===== config.mk =====
export PLATFORM = ihp-sg13g2
export DESIGN_NAME = ps2_ascii_fifo
export DESIGN_NICKNAME = d
export VERILOG_FILES = /design/src/rtl/ps2_ascii_fifo.sv
export SDC_FILE = /design/constraint.sdc
export NUM_CORES = 1
export LEC_CHECK = 0
export ABC_AREA = 1
export BUFFER_PORTS_ARGS = -buffer_cell sg13g2_buf_4
export CAP_MARGIN = 10
export CORE_AREA = 20 20 132 246
export CTS_CLUSTER_DIAMETER = 120
export DETAILED_ROUTE_END_ITERATION = 8
export DIE_AREA = 0 0 152 266
export GPL_TIMING_DRIVEN = 0
export PLACE_DENSITY = 0.75
export REMOVE_ABC_BUFFERS = 1
export SLEW_MARGIN = 30
export SYNTH_ARGS = -nofsm -noshare
export SYNTH_HDL_FRONTEND = slang
export SYNTH_SLANG_ARGS = --single-unit

===== constraint.sdc =====
create_clock -name FPGAClk -period 1.23 [get_ports FPGAClk]
set_input_delay 0.0615 -clock FPGAClk [delete_from_list [all_inputs] [get_ports FPGAClk]]
set_output_delay 0.0615 -clock FPGAClk [all_outputs]
set_load 0.05 [all_outputs]

===== src/rtl/ps2_ascii_fifo.sv =====
// PS/2 set-2 scan-code decoder: prefix FSM, Shift/CapsLock tracking, ASCII translation
// and a show-ahead character FIFO drained by the VGA text writer.
module ps2_ascii_fifo #(
  parameter int ADDR_W = 4
) (
  input  logic       FPGAClk,
  input  logic       rst,
  input  logic [7:0] code_in,
  input  logic       code_valid,
  input  logic       rd_en,
  output logic [7:0] ascii_out,
  output logic       ascii_valid,
  output logic       fifo_full,
  output logic       overflow,
  output logic       shift,
  output logic       caps
);

  localparam int DEPTH = 2 ** ADDR_W;

  localparam logic [1:0] IDLE    = 2'd0;
  localparam logic [1:0] BRK     = 2'd1;
  localparam logic [1:0] EXT     = 2'd2;
  localparam logic [1:0] EXT_BRK = 2'd3;

  logic [1:0]      state;
  logic            dec_valid;
  logic [7:0]      dec_char;
  logic [8:0]      xlat;
  logic [ADDR_W:0] wr_ptr;
  logic [ADDR_W:0] rd_ptr;
  logic [7:0]      mem [DEPTH];
  logic            empty;
  logic            pop;
  logic            push;

  // Returns {mapped, character}; letters are case-adjusted by shift XOR caps,
  // digits only by shift.
  function automatic logic [8:0] translate(input logic [7:0] code,
                                           input logic sh, input logic cp);
    logic [7:0] ch;
    logic       letter;
    logic       mapped;
    ch     = 8'h00;
    letter = 1'b0;
    mapped = 1'b1;
    case (code)
      8'h1C: begin ch = 8'h61; letter = 1'b1; end
      8'h32: begin ch = 8'h62; letter = 1'b1; end
      8'h21: begin ch = 8'h63; letter = 1'b1; end
      8'h23: begin ch = 8'h64; letter = 1'b1; end
      8'h24: begin ch = 8'h65; letter = 1'b1; end
      8'h2B: begin ch = 8'h66; letter = 1'b1; end
      8'h34: begin ch = 8'h67; letter = 1'b1; end
      8'h33: begin ch = 8'h68; letter = 1'b1; end
      8'h43: begin ch = 8'h69; letter = 1'b1; end
      8'h3B: begin ch = 8'h6A; letter = 1'b1; end
      8'h42: begin ch = 8'h6B; letter = 1'b1; end
      8'h4B: begin ch = 8'h6C; letter = 1'b1; end
      8'h3A: begin ch = 8'h6D; letter = 1'b1; end
      8'h31: begin ch = 8'h6E; letter = 1'b1; end
      8'h44: begin ch = 8'h6F; letter = 1'b1; end
      8'h4D: begin ch = 8'h70; letter = 1'b1; end
      8'h15: begin ch = 8'h71; letter = 1'b1; end
      8'h2D: begin ch = 8'h72; letter = 1'b1; end
      8'h1B: begin ch = 8'h73; letter = 1'b1; end
      8'h2C: begin ch = 8'h74; letter = 1'b1; end
      8'h3C: begin ch = 8'h75; letter = 1'b1; end
      8'h2A: begin ch = 8'h76; letter = 1'b1; end
      8'h1D: begin ch = 8'h77; letter = 1'b1; end
      8'h22: begin ch = 8'h78; letter = 1'b1; end
      8'h35: begin ch = 8'h79; letter = 1'b1; end
      8'h1A: begin ch = 8'h7A; letter = 1'b1; end
      8'h16: ch = sh ? 8'h21 : 8'h31;
      8'h1E: ch = sh ? 8'h40 : 8'h32;
      8'h26: ch = sh ? 8'h23 : 8'h33;
      8'h25: ch = sh ? 8'h24 : 8'h34;
      8'h2E: ch = sh ? 8'h25 : 8'h35;
      8'h36: ch = sh ? 8'h5E : 8'h36;
      8'h3D: ch = sh ? 8'h26 : 8'h37;
      8'h3E: ch = sh ? 8'h2A : 8'h38;
      8'h46: ch = sh ? 8'h28 : 8'h39;
      8'h45: ch = sh ? 8'h29 : 8'h30;
      8'h29: ch = 8'h20;
      8'h5A: ch = 8'h0D;
      8'h66: ch = 8'h08;
      default: mapped = 1'b0;
    endcase
    if (letter && (sh ^ cp)) ch = ch - 8'h20;
    return {mapped, ch};
  endfunction

  always_comb begin
    xlat = translate(code_in, shift, caps);
  end

  // Prefix FSM and decode register; modifier keys update state but never push.
  always_ff @(posedge FPGAClk) begin
    if (!rst) begin
      state     <= IDLE;
      shift     <= 1'b0;
      caps      <= 1'b0;
      dec_valid <= 1'b0;
      dec_char  <= 8'h00;
    end else begin
      dec_valid <= 1'b0;
      if (code_valid) begin
        case (state)
          IDLE: begin
            if (code_in == 8'hF0)                         state <= BRK;
            else if (code_in == 8'hE0)                    state <= EXT;
            else if (code_in == 8'h12 || code_in == 8'h59) shift <= 1'b1;
            else if (code_in == 8'h58)                    caps  <= ~caps;
            else begin
              dec_valid <= xlat[8];
              dec_char  <= xlat[7:0];
            end
          end
          BRK: begin
            if (code_in == 8'h12 || code_in == 8'h59) shift <= 1'b0;
            state <= IDLE;
          end
          EXT:     state <= (code_in == 8'hF0) ? EXT_BRK : IDLE;
          default: state <= IDLE;
        endcase
      end
    end
  end

  assign empty       = (wr_ptr == rd_ptr);
  assign fifo_full   = (wr_ptr[ADDR_W] != rd_ptr[ADDR_W]) &&
                       (wr_ptr[ADDR_W-1:0] == rd_ptr[ADDR_W-1:0]);
  assign pop         = rd_en && !empty;
  assign push        = dec_valid && (!fifo_full || pop);
  assign ascii_valid = !empty;
  assign ascii_out   = empty ? 8'h00 : mem[rd_ptr[ADDR_W-1:0]];

  // A push into a full FIFO survives only when a pop frees a slot on the same edge.
  always_ff @(posedge FPGAClk) begin
    if (!rst) begin
      wr_ptr   <= '0;
      rd_ptr   <= '0;
      overflow <= 1'b0;
    end else begin
      if (push) wr_ptr <= wr_ptr + 1'b1;
      if (pop)  rd_ptr <= rd_ptr + 1'b1;
      if (dec_valid && !push) overflow <= 1'b1;
    end
  end

  always_ff @(posedge FPGAClk) begin
    if (push) mem[wr_ptr[ADDR_W-1:0]] <= dec_char;
  end

endmodule


===== ihp-sg13g2_excerpts/config.mk =====
# Excerpt of ihp-sg13g2/config.mk
# The design's config.mk overrides what is set with ?=.
export DONT_USE_CELLS += \
sg13g2_lgcp_1 \
sg13g2_sighold \
sg13g2_slgcp_1 \
sg13g2_dfrbp_2
export MIN_ROUTING_LAYER    ?= Metal2
export MAX_ROUTING_LAYER    ?= Metal5

===== ihp-sg13g2_excerpts/tech.lef =====
# Excerpt of ihp-sg13g2/lef/sg13g2_tech.lef
LAYER Metal2
  TYPE ROUTING ;
  DIRECTION VERTICAL ;
  PITCH 0.48 ;
  WIDTH 0.20 ;
END Metal2
LAYER Metal3
  TYPE ROUTING ;
  DIRECTION HORIZONTAL ;
  PITCH 0.42 ;
  WIDTH 0.20 ;
END Metal3
LAYER Metal4
  TYPE ROUTING ;
  DIRECTION VERTICAL ;
  PITCH 0.48 ;
  WIDTH 0.20 ;
END Metal4
LAYER Metal5
  TYPE ROUTING ;
  DIRECTION HORIZONTAL ;
  PITCH 0.42 ;
  WIDTH 0.20 ;
END Metal5
# Excerpt of ihp-sg13g2/lef/sg13g2_stdcell.lef
SITE CoreSite
  CLASS CORE ;
  SIZE 0.48 BY 3.78 ;
END CoreSite

===== ihp-sg13g2_excerpts/setRC.tcl =====
# Excerpt of ihp-sg13g2/setRC.tcl
# kohm/um and pF/um, for estimates until the routed wires are extracted.
set_layer_rc -layer Metal2 -resistance 2.53519E-03 -capacitance 1.69121E-04
set_layer_rc -layer Metal3 -resistance 1.54329E-03 -capacitance 1.82832E-04
set_layer_rc -layer Metal4 -resistance 6.31424E-04 -capacitance 1.66454E-04
set_layer_rc -layer Metal5 -resistance 6.84051E-04 -capacitance 8.57431E-05
set_wire_rc -signal -resistance 2.07259E-03 -capacitance 1.73072E-04
set_wire_rc -clock -resistance 2.48603E-03 -capacitance 1.44812E-04

===== ihp-sg13g2_excerpts/cells.lib =====
/* Excerpt of the cell library that the flow read, with its values unchanged. It holds, for a
   selection of cell families, the type with the most instances after synthesis of the first run. It
   also covers part of the worst setup path after layout of the first run. Some of that path's arcs
   have their delay table, with only the index points near the path's slews and loads. Where several
   tables fit an arc's edges, the slowest sets its delay; tables that set no delay on this path are
   left out. Everything else is left out. */
/* ihp-sg13g2/lib/sg13g2_stdcell_typ_1p20V_25C.lib */
library (sg13g2_stdcell_typ_1p20V_25C) {
  delay_model : table_lookup;
  capacitive_load_unit (1,pf);
  leakage_power_unit : "1pW";
  time_unit : "1ns";
  voltage_unit : "1V";
  input_threshold_pct_fall : 50;
  input_threshold_pct_rise : 50;
  nom_temperature : 25;
  nom_voltage : 1.2;
  output_threshold_pct_fall : 50;
  output_threshold_pct_rise : 50;
  slew_lower_threshold_pct_fall : 20;
  slew_lower_threshold_pct_rise : 20;
  slew_upper_threshold_pct_fall : 80;
  slew_upper_threshold_pct_rise : 80;
  operating_conditions (sg13g2_stdcell_typ_1p20V_25C) {
    process : 1;
    temperature : 25;
    voltage : 1.2;
  }
  lu_table_template (TIMING_DELAY_7x7ds1) {
    variable_1 : input_net_transition;
    variable_2 : total_output_net_capacitance;
  }
  cell (sg13g2_a221oi_1) {
    area : 14.5152;
    pin (Y) {
      direction : "output";
      function : "!((A1*A2)+(B1*B2)+C1)";
      timing () {
        related_pin : "A2";
        timing_sense : negative_unate;
        timing_type : combinational;
        when : "(A1 * B1 * !B2 * !C1)";
        cell_rise (TIMING_DELAY_7x7ds1) {
          index_1 ("0.0186, 0.0966, 0.174");
          index_2 ("0.001, 0.0234");
          values ( \
            "0.118621, 0.318279", \
            "0.148888, 0.349803", \
            "0.16945, 0.373222" \
          );
        }
      }
    }
    pin (A1) {
      direction : "input";
      capacitance : 0.00296655;
    }
    pin (A2) {
      direction : "input";
      capacitance : 0.00300247;
    }
    pin (B1) {
      direction : "input";
      capacitance : 0.00292453;
    }
    pin (B2) {
      direction : "input";
      capacitance : 0.00302059;
    }
    pin (C1) {
      direction : "input";
      capacitance : 0.0028559;
    }
  }
  cell (sg13g2_buf_16) {
    area : 45.36;
    pin (X) {
      direction : "output";
      function : "A";
      timing () {
        related_pin : "A";
        timing_sense : positive_unate;
        timing_type : combinational;
        cell_fall (TIMING_DELAY_7x7ds1) {
          index_1 ("0.0186, 0.0966");
          index_2 ("0.001, 0.3744");
          values ( \
            "0.0631229, 0.12956", \
            "0.100157, 0.167888" \
          );
        }
      }
    }
    pin (A) {
      direction : "input";
      capacitance : 0.0170499;
    }
  }
  cell (sg13g2_buf_8) {
    area : 23.5872;
    pin (X) {
      direction : "output";
      function : "A";
      timing () {
        related_pin : "A";
        timing_sense : positive_unate;
        timing_type : combinational;
        cell_fall (TIMING_DELAY_7x7ds1) {
          index_1 ("0.0186, 0.0966");
          index_2 ("0.001, 0.1872, 0.312");
          values ( \
            "0.0630408, 0.128584, 0.164302", \
            "0.100198, 0.166951, 0.202729" \
          );
        }
      }
    }
    pin (A) {
      direction : "input";
      capacitance : 0.00856578;
    }
  }
  cell (sg13g2_dfrbpq_1) {
    area : 48.9888;
    cell_leakage_power : 510.516;
    pin (Q) {
      direction : "output";
      function : "IQ";
    }
    pin (CLK) {
      direction : "input";
      capacitance : 0.00276968;
    }
    pin (D) {
      direction : "input";
      capacitance : 0.00141962;
    }
    pin (RESET_B) {
      direction : "input";
      capacitance : 0.00508666;
    }
    ff (IQ,IQN) {
      clear : "RESET_B'";
      clocked_on : "CLK";
      next_state : "D";
    }
  }
  cell (sg13g2_dfrbpq_2) {
    area : 50.8032;
    pin (Q) {
      direction : "output";
      function : "IQ";
      timing () {
        related_pin : "CLK";
        timing_sense : non_unate;
        timing_type : rising_edge;
        cell_fall (TIMING_DELAY_7x7ds1) {
          index_1 ("0.0186, 0.0966");
          index_2 ("0.001, 0.0468, 0.078");
          values ( \
            "0.166796, 0.229169, 0.264228", \
            "0.204373, 0.266674, 0.301771" \
          );
        }
      }
    }
    pin (CLK) {
      direction : "input";
      capacitance : 0.00277906;
    }
    pin (D) {
      direction : "input";
      capacitance : 0.00142328;
    }
    pin (RESET_B) {
      direction : "input";
      capacitance : 0.00513072;
    }
    ff (IQ,IQN) {
      clear : "RESET_B'";
      clocked_on : "CLK";
      next_state : "D";
    }
  }
  cell (sg13g2_inv_8) {
    area : 18.144;
    pin (Y) {
      direction : "output";
      function : "!(A)";
      timing () {
        related_pin : "A";
        timing_sense : negative_unate;
        timing_type : combinational;
        cell_rise (TIMING_DELAY_7x7ds1) {
          index_1 ("0.0186, 0.0966");
          index_2 ("0.001, 0.1872");
          values ( \
            "0.0163317, 0.0846279", \
            "0.0300496, 0.127015" \
          );
        }
      }
    }
    pin (A) {
      direction : "input";
      capacitance : 0.0224507;
    }
  }
  cell (sg13g2_nand2_1) {
    area : 7.2576;
    cell_leakage_power : 81.2456;
    pin (Y) {
      direction : "output";
      function : "!(A*B)";
      timing () {
        related_pin : "A";
        timing_sense : negative_unate;
        timing_type : combinational;
        cell_fall (TIMING_DELAY_7x7ds1) {
          index_1 ("0.0186, 0.0966");
          index_2 ("0.001, 0.0234");
          values ( \
            "0.0301493, 0.124142", \
            "0.0529312, 0.165599" \
          );
        }
      }
    }
    pin (A) {
      direction : "input";
      capacitance : 0.00288593;
    }
    pin (B) {
      direction : "input";
      capacitance : 0.00297812;
    }
  }
  cell (sg13g2_nor2_1) {
    area : 7.2576;
    cell_leakage_power : 82.9235;
    pin (Y) {
      direction : "output";
      function : "!(A+B)";
    }
    pin (A) {
      direction : "input";
      capacitance : 0.00304068;
    }
    pin (B) {
      direction : "input";
      capacitance : 0.00291906;
    }
  }
  cell (sg13g2_nor3_2) {
    area : 16.3296;
    pin (Y) {
      direction : "output";
      function : "!(A+B+C)";
      timing () {
        related_pin : "B";
        timing_sense : negative_unate;
        timing_type : combinational;
        cell_fall (TIMING_DELAY_7x7ds1) {
          index_1 ("0.3294, 0.6408");
          index_2 ("0.001, 0.0468, 0.078");
          values ( \
            "0.0881933, 0.215769, 0.270692", \
            "0.114491, 0.29494, 0.369911" \
          );
        }
      }
    }
    pin (A) {
      direction : "input";
      capacitance : 0.00575969;
    }
    pin (B) {
      direction : "input";
      capacitance : 0.0057518;
    }
    pin (C) {
      direction : "input";
      capacitance : 0.00557185;
    }
  }
  cell (sg13g2_o21ai_1) {
    area : 9.072;
    cell_leakage_power : 126.64;
    pin (Y) {
      direction : "output";
      function : "!((A1+A2)*B1)";
    }
    pin (A1) {
      direction : "input";
      capacitance : 0.00337155;
    }
    pin (A2) {
      direction : "input";
      capacitance : 0.0033406;
    }
    pin (B1) {
      direction : "input";
      capacitance : 0.00320963;
    }
  }
}

## Yosys cells after proc, flatten, opt, wreduce, memory -nomap -nowiden

Memories as Yosys holds them, arrays and structs flattened. A register that Yosys moved wholly into a read port is not among the register bits.
Index checks and enable logic that the tools add are counted.

| storage, ports and cells | value |
|---|---|
| input bits | 12 |
| bits in writable memories | 128 |
| word-level logic and storage cells | 122 |
| bits in registers | 24 |
| latch bits | 0 |
| memories | 1 |
| memory bits (read-only) | 0 |

Memory list:

| name | depth | width | rd ports | clocked after Yosys merged registers in | write ports | line | RTL |
|---|---|---|---|---|---|---|---|
| mem | 16 | 8 | 1 | 1 | 1 | 32 | `logic [7:0] mem [DEPTH];` |

| operators by class | value |
|---|---|
| shift operators | 0 |
| $add $sub $neg | 3 |
| equality and inequality tests | 54 |
| order comparisons | 0 |
| multiplexer cells | 28 |
| div/mod/pow operators | 0 |
| reduce and logical (&&, ||, !) cells | 19 |
| multipliers | 0 |
| bitwise gates (word level) | 9 |

Operators with widths:

| operator | number |
|---|---|
| $pmux W7 S39 | 1 |
| $eq A8 B6 Y1 const B | 23 |
| $eq A8 B7 Y1 const B | 11 |
| $eq A8 B5 Y1 const B | 8 |
| $mux W5 | 8 |
| $reduce_or A39 Y1 | 1 |
| $reduce_or A26 Y1 | 1 |
| $reduce_and A6 Y1 | 3 |
| $eq A8 B8 Y1 const B | 2 |
| $mux W8 | 2 |
| $mux W7 | 2 |
| $add A5 B1 Y5 const B | 2 |
| $mux W1 | 8 |
| $mux W4 | 2 |
| $ne A2 B2 Y1 const B | 4 |
| $not A1 Y1 | 8 |
| $sub A8 B6 Y8 const B | 1 |
| $reduce_or A7 Y1 | 1 |
| $mux W2 | 3 |
| $eq A5 B5 Y1 | 1 |
| $logic_and A1 B1 Y1 | 5 |
| $eq A4 B4 Y1 | 1 |
| $pmux W2 S2 | 1 |
| $logic_not A1 Y1 | 3 |
| 10 further kinds | 11 |

## Depth between registers and ports, before layout

Gate-level depths: netlist of the first run.

| logic depth | value |
|---|---|
| depth in word-level cells | 7 |
| mapped depth | 13 |
| gate-level depth less buffers | 13 |

## Worst setup path after synthesis of the first run

Ideal clock, no wire load.

| path | value |
|---|---|
| path kind | reg2reg |
| from | register wr_ptr[1] |
| to | memory mem[5][4] |
| period minus slack after synthesis | 1.484 ns |
| library setup time | 0.129 ns |
| setup slack | -0.254 ns |
| arrival time | 1.356 ns |
| path buffers | 2 |
| cell stages (with the launch flop) | 14 |
| required time | 1.101 ns |
| cells stage by stage | dfrbpq_1 > buf_16 > xnor2_1 > nand2_2 > nor3_2 > nand2_2 > nand2_2 > nor2b_2 > inv_1 > nor2_2 > nand2_2 > buf_8 > nand2_1 > o21ai_1 |

| on the way | value |
|---|---|
| longest elaborated chain between the ends | 7 |
| elaborated cells between the ends (all ways) | 10 |
| those cells by class | 2 x eq/ne; 2 x mux; 6 x reduce/logical |

Ends and longest elaborated chain:

| element | line | RTL |
|---|---|---|
| from (decl) | 30 | `logic [ADDR_W:0] wr_ptr;` |
| from (signal assigned) | 145 | `if (push) wr_ptr <= wr_ptr + 1'b1;` |
| $eq A4 B4 Y1 | 132 | `(wr_ptr[ADDR_W-1:0] == rd_ptr[ADDR_W-1:0]);` |
| $logic_and A1 B1 Y1 | 131 | `assign fifo_full = (wr_ptr[ADDR_W] != rd_ptr[ADDR_W]) &&` |
| net fifo_full | 13 | `output logic fifo_full,` |
| $logic_not A1 Y1 | 134 | `assign push = dec_valid && (!fifo_full \|\| pop);` |
| $logic_or A1 B1 Y1 | 134 |  |
| $logic_and A1 B1 Y1 | 134 |  |
| $mux W1 | 152 | `if (push) mem[wr_ptr[ADDR_W-1:0]] <= dec_char;` |
| $mux W1 (implied by the code) | 152 |  |
| to (decl) | 32 |  |

The timed path passes the listed nets, and every way through them passes these cells.

## Cells and area after synthesis of the first run, for the excerpt's cell types

Cells by type:

| cell | number | area (sq um) |
|---|---|---|
| nand2_1 | 220 | 1,596.7 |
| dfrbpq_1 | 139 | 6,809.4 |
| o21ai_1 | 113 | 1,025.1 |
| nor2_1 | 91 | 660.4 |
| a221oi_1 | 27 | 391.9 |
| buf_8 | 10 | 235.9 |
| nor3_2 | 6 | 98.0 |
| buf_16 | 1 | 45.4 |
| types not in the excerpt (26) | 298 | 2,600.0 |
| total | 905 | 13,462.8 |

## Worst setup path after layout of the first run, arc by arc

Extracted parasitics: loads include the wires, and delays are computed at the effective capacitance, not at the whole load.

| start of the path | value |
|---|---|
| path kind | reg2out |
| clock arrival at the launching flip-flop | 0.3625 ns |

Arc by arc:

| cell | pins | transitions | wire delay to the input (ns) | input transition (ns) | load capacitance (pF) | cell delay (ns) | output arrival (ns) |
|---|---|---|---|---|---|---|---|
| dfrbpq_2 | CLK -> Q | rise -> fall | 0.0000 | 0.0248 | 0.0357 | 0.2162 | 0.5787 |
| buf_8 | A -> X | fall -> fall | 0.0015 | 0.0676 | 0.0287 | 0.0961 | 0.6764 |
| buf_16 | A -> X | fall -> fall | 0.0005 | 0.0272 | 0.0297 | 0.0723 | 0.7491 |
| inv_8 | A -> Y | fall -> rise | 0.0005 | 0.0217 | 0.0332 | 0.0288 | 0.7784 |
| buf_16 | A -> X | rise -> rise | 0.0003 | 0.0242 | 0.0412 | 0.0664 | 0.8451 |
| buf_16 | A -> X | rise -> rise | 0.0010 | 0.0240 | 0.0449 | 0.0670 | 0.9131 |
| buf_16 | A -> X | rise -> rise | 0.0014 | 0.0248 | 0.0495 | 0.0684 | 0.9829 |
| nand2_1 | A -> Y | rise -> fall | 0.0002 | 0.0259 | 0.0046 | 0.0475 | 1.0306 |
| a221oi_1 | A2 -> Y | fall -> rise | 0.0000 | 0.0387 | 0.0227 | 0.3201 | 1.3508 |
| nor3_2 | B -> Y | rise -> fall | 0.0008 | 0.3376 | 0.0131 | 0.1229 | 1.4745 |
| nor3_2 | C -> Y | fall -> rise | 0.0002 | 0.0846 | 0.0102 | 0.1087 | 1.5835 |
| buf_8 | A -> X | rise -> rise | 0.0001 | 0.1051 | 0.0539 | 0.1171 | 1.7006 |

| end of the path | value |
|---|---|
| arrival time | 1.7015 ns |
| required time | 1.1685 ns |
| setup slack | -0.5330 ns |

==> impl_metrics.toml, run 1 <==
[die]
dieArea_um2 = 40400
taps = 0
fp.dieW_um = 152
row_count = 59
initial_core_util_pct = 54.0
die-height_um = 266
core-area_um2 = 24900
ios = 25

[global_route]
grt.total_usage_pct = 10.6
grt_max_degree = 17
grt_pass1_wl_um = 47300
use_metal2_pct = 31.2
globalRoutemetal4Util_pct = 2.41
grt_overflow = 0
antenna_found_initial = 0
first_global_vias = 6813
use_metal3_pct = 11.7
gr-max-usage-layer = "Metal2"

[setup_path]
critPathKind = "reg2out"
required_ns = 1.17
rr_worst_depth = 13
cp-end-kind = "output port"
r2r-start = "rd_ptr[3]$_SDFFE_PN0P_"
crit_path_start_kind = "flip-flop"
crit_fanout = 8
r2r-end = "mem[5][5]$_DFFE_PP_"
arrival_ns = 1.70
rrSetupSlack_ns = -0.19

[place]
dp_cells = 1095
numPortBuffers = 23
hpwl_um = 22300
gp_congestion = 0.549

[synthesis]
synth_cells = 905
synth_area_um2 = 13500
synthDistinctLibCells = 34
seq_area_frac_synth_pct = 50.6
yosysWarnings = 1
synth.largest_area_cell = "dfrbpq_1"
syn_avg_cell_area_um2 = 14.9
yosysTopAreaCellShare_pct = 50.6
ys_ff_latch = 139
synth_ff_type = "dfrbpq_1"
synth.area.top_cells = "dfrbpq_1, nand2_1, o21ai_1, a21oi_1, nor2_1"

[final_layout]
layout-drive-gt1-share_pct = 18.2
layout.cells.non_filler = 1186
fillCellCount = 1131
num-nets-final = 1189
area.growth.synth_to_final_pct = 30.7
diodes = 0
final_util_pct = 70.5

[drt]
wl_um = 31300
drc = 0
viasPerCell = 6.18
vias = 7335
wl_per_cell_um = 26.4
dr_wl_metal3_um = 10000
firstDrtPassIters = 5
drt_iter0_drc = 630
postRouteAntennaNets = 0
wl_metal4_um = 4000
wl_metal2_um = 17200

[timing]
min_period_ns = 1.76
clock_skew_ns = 0.00699
rsz0062_at_grt = "true"
post-route-period-util_pct = 143
max_freq_mhz = 567
fanout_violations = 1
worst_pin_slew_ns = 0.364
slew_violations = 0
worst_slack_ns = -0.533
hold_viol_final = 0
relSlewSlack_pct = 85.5
setup_viol = 111

[clocking]
htreeDepth = 5
clk_pin_slew_ns = 0.02
cts_tree = "done"
cts_sinks = 139
cts_buffer_depth = 3
worstSkewPairLatency_ns = 0.36
root_buffer = "buf_8"
cts_inserted_buffers = 49

[hold_path]
holdCritPathClass = "in2reg"
min-delay-start = "code_in[1]"
hold_path_depth = 6
hold_path_end = "dec_char[0]$_SDFFE_PN0P_"

[job]
cap_violations = 0

[pwr]
p_leak_nw = 591
ir_drop_v = 0.0150
power-per-cell-area_nw_per_um2 = 708

[outcome]
status = "finished, violations left"
violations = "max-fanout violations, negative setup slack"
placed cells by master (no fill, tap or decap):
| master | count |
|---|---|
| nor2_2 | 9 |
| dfrbpq_1 | 134 |
| nand2_2 | 27 |
| nor2b_2 | 2 |
| nor2b_1 | 7 |
| inv_2 | 1 |
| xnor2_1 | 5 |
| nand4_1 | 4 |
| buf_4 | 42 |
| nand3_1 | 14 |
| tielo | 1 |
| and2_1 | 3 |
| nor4_1 | 2 |
| nand3b_1 | 1 |
| nor3_2 | 22 |
| a221oi_1 | 27 |
| buf_16 | 21 |
| buf_1 | 39 |
| inv_4 | 2 |
| nor3_1 | 22 |
| nand2_1 | 212 |
| buf_8 | 61 |
| and3_1 | 1 |
| inv_8 | 1 |
| dfrbpq_2 | 5 |
| o21ai_1 | 113 |
| nor2_1 | 90 |
| dlygate4sd3_1 | 3 |
| xor2_1 | 3 |
| buf_2 | 20 |
| a22oi_1 | 2 |
| a21oi_1 | 83 |
| inv_1 | 61 |
| a21o_1 | 1 |
| nand2b_1 | 3 |
| a21oi_2 | 3 |
| tiehi | 139 |
kinds of logic (layout without fill, tap and decap cells):
logic type | Yosys count | in the layout | synth area share, %
AND/OR/NAND/NOR | 419 | 419 | 24.9
AO/OA/AOI/OAI | 229 | 229 | 16.7
flip-flops | 139 | 139 | 50.6
buffers and inverters | 108 | 251 | 6.86
XOR/XNOR | 8 | 8 | 0.863
other | 2 | 140 | 0.108
stage by stage:
stage / instance area (um^2) / setup slack, ns / hold slack [ns] / setup TNS, ns / power [mW]
2_1_floorplan: 13800 / -1.00 / 0.147 / -29.43 / 6.67
3_3_place_gp: 14200 / -1.95 / 0.261 / -35.69 / 6.84
3_5_place_dp: 14800 / -0.837 / 0.226 / -33.66 / 6.88
4_1_cts: 17400 / -0.523 / 0.127 / -8.53 / 12.4
5_1_grt: 17600 / -0.645 / 0.143 / -24.84 / 12.8
6_report: 17600 / -0.533 / 0.141 / -11.46 / 12.5
area by class of cell:
type / instances / area, um^2 / area share, %
clock buffers: 49 / 1500 / 8.55
clock inverters: 11 / 59.9 / 0.340
inverters: 54 / 319 / 1.81
multi-input cells: 656 / 5870 / 33.3
flip-flops and latches: 139 / 6820 / 38.8
tie cells: 140 / 1020 / 5.77
repair buffers: 137 / 2010 / 11.4
critical path: stages, from the launching register on:
cell      delay, ns
dfrbpq_2       0.22
buf_8          0.10
buf_16         0.07
inv_8          0.03
buf_16         0.07
buf_16         0.07
buf_16         0.07
nand2_1        0.05
a221oi_1       0.32
nor3_2         0.12
nor3_2         0.11
buf_8          0.12
per-layer routing:
layer   up-vias  share of wire (%)
Metal1     3574                  -
Metal2     3323                 55
Metal3      423                 32
Metal4       15                 13
Metal5        -               0.24
report_power, final:
group | total (mW) | internal [mW] | switching (mW)
registers | 6.28 | 6.25 | 0.0332
clock network | 5.54 | 3.88 | 1.66
logic | 0.645 | 0.215 | 0.429
flip-flops by register name, summed over array words and instances, names as in the netlist, named ones only:
register	flops
wr_ptr	5
overflow	1
dec_valid	1
dec_char	7
mem	112
caps	1
shift	1
rd_ptr	5
state	2
how the worst max path moves through the flow:
stage / start / end / slack, ns
after global routing: flip-flop / ascii_out[0] / -0.65
after CTS: flip-flop / ascii_out[1] / -0.52
after detailed placement: flip-flop / ascii_out[6] / -0.84
after global placement: flip-flop / ascii_out[0] / -1.95
final: flip-flop / ascii_out[4] / -0.53
after floorplan: flip-flop / ascii_out[0] / -1.00
cell usage after synthesis, types with 2 or more instances:
library cell	instances
xnor2_1	5
nand2b_1	3
nor2_1	91
o21ai_1	113
a21oi_2	3
buf_2	8
nand2_2	19
inv_1	52
nand3_1	14
nor2b_1	8
dfrbpq_1	139
nor2_2	8
buf_8	10
nor3_2	6
a221oi_1	27
nor4_1	2
buf_4	2
nand4_1	4
a22oi_1	2
a21oi_1	83
buf_1	33
xor2_1	3
nor3_1	38
nand2_1	220
and2_1	3
repair_timing:
action | in CTS | in global routing
setup buffers | 24 | 5
pin swaps | 33 | 24
endpoints found under the hold margin | 7 | 0
gates cloned | 0 | 0
gates resized for setup | 154 | 27
hold buffers | 3 | 0
endpoints found under the setup margin | 139 | 135
Note: power is estimated with default switching activity, not from simulation.
==> inputs of run 2 (changes only) <==
--- a/config.mk
+++ b/config.mk
@@ -12,8 +12,7 @@
 export CTS_CLUSTER_DIAMETER = 120
 export DETAILED_ROUTE_END_ITERATION = 8
 export DIE_AREA = 0 0 152 266
-export GPL_TIMING_DRIVEN = 0
-export PLACE_DENSITY = 0.75
+export PLACE_DENSITY = 0.77
 export REMOVE_ABC_BUFFERS = 1
 export SLEW_MARGIN = 30
 export SYNTH_ARGS = -nofsm -noshare
==> run 2 against run 1 <==
Compared with the run above:
- largest cell class unchanged
- sequential power barely moved
- the flow still finishes with violations (max-fanout violations, negative setup slack)
- first-iteration DRC count shrank 7.8%
- non-clock buffer count increased by 70
- routed wire length is 5.2% higher
==> impl_metrics.toml, run 2 (synthesized netlist as in run 1, its figures left out) <==
[drt]
wl_per_cell_um = 26.2
viasPerCell = 6.10
dr_wl_metal3_um = 10000
wl_metal2_um = 18600
vias = 7656
firstDrtPassIters = 5
drc = 0
top_layer = "Metal4"
postRouteAntennaNets = 0
wl_um = 32900
wl_metal4_um = 4300
drt_iter0_drc = 581

[clocking]
cts_buffer_depth = 3
cts_tree = "done"
clk_pin_slew_ns = 0.03
cts_inserted_buffers = 49
root_buffer = "buf_8"
cts_sinks = 139
htreeDepth = 5
worstSkewPairLatency_ns = 0.37

[timing]
worst_pin_slew_ns = 0.315
post-route-period-util_pct = 127
holdWs_ns = 0.152
hold_viol_final = 0
fanout_violations = 1
relSlewSlack_pct = 87.4
clock_skew_ns = 0.00713
max_freq_mhz = 641
rsz0062_at_grt = "true"
min_period_ns = 1.56
setup_viol = 123
slew_violations = 0
worst_slack_ns = -0.331

[final_layout]
mostFrequentLayoutCell = "nand2_1"
layout.cells.non_filler = 1256
diodes = 0
final_cell_mix = "nand2_1, tiehi, dfrbpq_1"
largest_reg_flops = 112
fillCellCount = 1009
layout-drive-gt1-share_pct = 24.1
area.growth.synth_to_final_pct = 40.0
num-nets-final = 1259

[die]
core-area_um2 = 24900
initial_core_util_pct = 54.0
taps = 0
die-height_um = 266
ios = 25
row_count = 59
dieArea_um2 = 40400
fp.dieW_um = 152

[global_route]
grt_overflow = 0
antenna_found_initial = 0
grt_pass1_wl_um = 46700
grt.total_usage_pct = 10.5
grt_max_degree = 17
first_global_vias = 6921

[pwr]
total_power_mw = 12.5
ir_drop_v = 0.0263
p_leak_nw = 550
power-per-cell-area_nw_per_um2 = 665

[job]
cap_violations = 0

[hold_path]
holdCritPathClass = "in2reg"

[setup_path]
cp_num_buf_inv = 4
arrival_ns = 1.50
cpPeakStageDelay_ns = 0.25
cpMaxStageDelayCell = "a221oi_1"
required_ns = 1.17
crit_fanout = 8
critPathKind = "reg2out"
cp-end-kind = "output port"
crit_path_start_kind = "flip-flop"
crit_chain = "buf_8 > buf_16 > buf_1 > a21oi_2 > a221oi_1 > nor3_2 > nor3_2 > buf_8"
crit_family = "buffers and inverters"

[place]
pre_cts_ws_ns = -0.0656
numPortBuffers = 23
hpwl_um = 22900
dp_cells = 1166
gp_congestion = 0.544

[outcome]
status = "finished, violations left"
violations = "max-fanout violations, negative setup slack"
-- run 2: changes by cell type in the layout (fill, tap and decap cells not counted), moves of 8 or more --
cell     change
a21oi_1     -14
buf_8       +29
a21oi_2     +14
nand2_2     +36
nor2_1       -8
nand2_1     -36
buf_1       +42
buf_4       -19
buf_2       +13
nor2_2       +8
-- run 2: worst reg2reg max path, stage delays in order, from the launching register on --
cell and delay (ns):
dfrbpq_2 0.19, xnor2_1 0.10, nand2_2 0.05, buf_2 0.08, nor3_2 0.04, nand2_2 0.04
nand2_2 0.06, buf_2 0.10, buf_8 0.07, nor3_2 0.09, buf_8 0.11, nand2_2 0.08
buf_8 0.11, o21ai_1 0.14
-- run 2: repair_timing --
| action | CTS | global route |
|---|---|---|
| endpoints found under the setup margin | 46 | 121 |
| hold endpoints to repair | 7 | 0 |
| hold buffers | 3 | 0 |
| gates resized for setup | 59 | 129 |
| pin swaps | 27 | 21 |
| setup buffers | 6 | 22 |
-- run 2: cell type report --
type | instances | area [um^2] | area share [%]
Inverter | 54 | 312 | 1.66
Sequential cell | 139 | 6830 | 36.2
Clock buffer | 49 | 1500 | 7.98
Tie cell | 140 | 1020 | 5.39
Timing Repair Buffer | 207 | 3070 | 16.3
Clock inverter | 11 | 59.9 | 0.318
Multi-Input combinational cell | 656 | 6070 | 32.2
-- run 2: power breakdown --
group          internal (mW)  total (mW)  switching (mW)
Clock                   3.88        5.53            1.66
Combinational          0.257       0.720           0.462
Sequential              6.25        6.29          0.0405
Total                   10.4        12.5            2.16
-- run 2: final timing paths --
| kind | start | to | slack [ns] | depth (start not counted) |
|---|---|---|---|---|
| max reg2reg | rd_ptr[2]$_SDFFE_PN0P_ | mem[8][3]$_DFFE_PP_ | -0.19 | 13 |
| min | code_in[1] | dec_char[0]$_SDFFE_PN0P_ | 0.15 | 6 |
| max | flip-flop | ascii_out[0] | -0.33 | 8 |
| min reg2reg | mem[2][3]$_DFFE_PP_ | mem[2][3]$_DFFE_PP_ | 0.29 | 2 |
-- run 2: metal layers --
metal | GRT usage [%] | up-vias
Metal1 | - | 3703
Metal3 | 11.1 | 481
Metal4 | 2.56 | 0
Metal2 | 31.3 | 3472
Metal5 | 0 | -
-- run 2: per-stage QoR --
stage / util, % / instance area [um^2] / setup TNS [ns]
6_report: 75.6 / 18900 / -15.75
3_3_place_gp: 63.5 / 15800 / -0.195
5_1_grt: 75.6 / 18900 / -24.93
3_5_place_dp: 63.5 / 15800 / -0.542
4_1_cts: 72.0 / 18000 / -2.29
2_1_floorplan: - / 13800 / -29.43
==> inputs of run 3 (changes only) <==
--- a/config.mk
+++ b/config.mk
@@ -8,11 +8,10 @@
 export ABC_AREA = 1
 export BUFFER_PORTS_ARGS = -buffer_cell sg13g2_buf_4
 export CAP_MARGIN = 10
-export CORE_AREA = 20 20 132 246
+export CORE_AREA = 20 20 151 284
 export CTS_CLUSTER_DIAMETER = 120
 export DETAILED_ROUTE_END_ITERATION = 8
-export DIE_AREA = 0 0 152 266
-export PLACE_DENSITY = 0.77
+export DIE_AREA = 0 0 171 304
 export REMOVE_ABC_BUFFERS = 1
 export SLEW_MARGIN = 30
 export SYNTH_ARGS = -nofsm -noshare
==> run 3 against run 2 <==
Compared with the run above:
- the run still ends with max-fanout violations, negative setup slack unresolved
- worst setup slack lost 0.024 ns
- utilization shrank 21 points
- die area grew 29%
- sequential cell count is the same
- clock skew grew 0.0022 ns
- clock power is essentially flat
- via count shrank 4.9%
- non-clock buffer count grew 3
- cell count grew 0.24%
- critical path type unchanged
- critical endpoint is now ascii_out[1]
- highest routed layer is now Metal5
==> impl_metrics.toml, run 3 (synthesized netlist as in run 1, its figures left out) <==
[outcome]
status = "finished, violations left"
violations = "max-fanout violations, negative setup slack"

[setup_path]
crit_chain = "inv_2 > buf_8 > buf_16 > buf_1 > nand2_1 > a221oi_1 > buf_2 > nor3_1 > nor3_2 > buf_8"
crit_top_cell = "buf_8"
crit_fanout = 6
r2r-start = "wr_ptr[2]$_SDFFE_PN0P_"
cpPeakStageDelay_ns = 0.21
critPathKind = "reg2out"
cpMaxStageDelayCell = "a221oi_1"
crit_path_start_kind = "flip-flop"
arrival_ns = 1.52
cp-end-kind = "output port"
required_ns = 1.17

[die]
dieArea_um2 = 52000
row_count = 69
die-height_um = 304
fp.dieW_um = 171
taps = 0
core-area_um2 = 34100
ios = 25
initial_core_util_pct = 39.5

[final_layout]
layout-drive-gt1-share_pct = 25.6
fillCellCount = 1892
layout.cells.non_filler = 1259
mostFrequentLayoutCell = "nand2_1"
num-nets-final = 1262
area.growth.synth_to_final_pct = 38.8
postLayoutCellArea_um2 = 18700
final_cell_mix = "nand2_1, tiehi, dfrbpq_1"
largest_reg_flops = 112
diodes = 0

[global_route]
grt_pass1_wl_um = 44900
grt_overflow = 0
antenna_found_initial = 0
grt.total_usage_pct = 7.76
grt_max_degree = 17
first_global_vias = 6734

[hold_path]
holdCritPathClass = "in2reg"
min-delay-start = "code_in[4]"

[drt]
drc = 0
firstDrtPassIters = 4
wl_per_cell_um = 23.9
vias = 7284
drt_iter0_drc = 556
postRouteAntennaNets = 0
viasPerCell = 5.79
wl_um = 30100

[timing]
clock_skew_ns = 0.00934
fanout_violations = 1
relSlewSlack_pct = 88.1
rsz0062_at_grt = "true"
max_freq_mhz = 631
hold_viol_final = 0
post-route-period-util_pct = 129
holdWs_ns = 0.138
worst_slack_ns = -0.355
worst_pin_slew_ns = 0.298
min_period_ns = 1.58
slew_violations = 0
setup_viol = 66

[clocking]
htreeDepth = 5
cts_tree = "done"
cts_inserted_buffers = 49
cts_buffer_depth = 3
clk_pin_slew_ns = 0.03
worstSkewPairLatency_ns = 0.37
cts_sinks = 139
root_buffer = "buf_8"

[place]
pre_cts_ws_ns = -0.142
placedInstanceArea_um2 = 15700
hpwl_um = 22900
dp_cells = 1161
numPortBuffers = 23
gp_congestion = 0.504

[job]
cap_violations = 0

[pwr]
total_power_mw = 12.5
ir_drop_v = 0.0186
power-per-cell-area_nw_per_um2 = 667
p_leak_nw = 1090
## run 3: cell count changes in the layout (fill, tap and decap cells not counted), sizes merged
cell | before | now
buf | 253 | 256
## run 3: worst paths after layout
check             cells past startpoint  slack [ns]                     to
setup / recovery                     10       -0.35           ascii_out[1]
hold / removal                        5        0.14  state[0]$_SDFFE_PN0P_
setup reg to reg                     12       -0.07    mem[6][1]$_DFFE_PP_
hold reg to reg                       2        0.29    mem[0][2]$_DFFE_PP_
## run 3: timing repair
action,in CTS,in global routing
resized for setup,57,133
setup buffers,19,25
pin swaps,21,18
hold endpoints to repair,10,0
gates cloned,0,0
endpoints found under the setup margin,57,121
hold buffers,3,0
## run 3: where the power goes
| part | internal [mW] | switching [mW] | total, mW |
|---|---|---|---|
| sequential | 6.25 | 0.0440 | 6.29 |
| combinational | 0.237 | 0.434 | 0.671 |
| clock | 3.88 | 1.63 | 5.51 |
| total | 10.4 | 2.11 | 12.5 |
## run 3: final cells by class
class                   count  area [um^2]  area share [%]
flip-flops and latches    139         6820            36.5
multi-input cells         656         6170            33.0
repair buffers            210         2800            15.0
clock buffers              49         1500            8.05
tie cells                 140         1020            5.44
inverters                  54          312            1.67
clock inverters            11         59.9           0.320
## run 3: routing by layer
layer	track usage [%]	routed length, um	share of wire (%)	up-vias
Metal5	0	14	0.047	-
Metal4	0.531	2530	8.4	4
Metal3	8.98	9670	32	300
Metal2	23.1	17900	59	3277
Metal1	-	-	-	3703
## run 3: per-stage QoR
step	util [%]	setup TNS [ns]
2_1_floorplan	-	-29.43
3_3_place_gp	46.1	-0.424
3_5_place_dp	46.1	-1.11
4_1_cts	52.4	-3.03
5_1_grt	54.9	-13.88
6_report	54.9	-3.47
## run 3: worst max-delay path, delay by kind of cell (launching register included)
family          cells  cell delay [ns]
compound gates      1             0.21
buf+inv             6             0.55
flops               1             0.20
simple gates        3             0.20
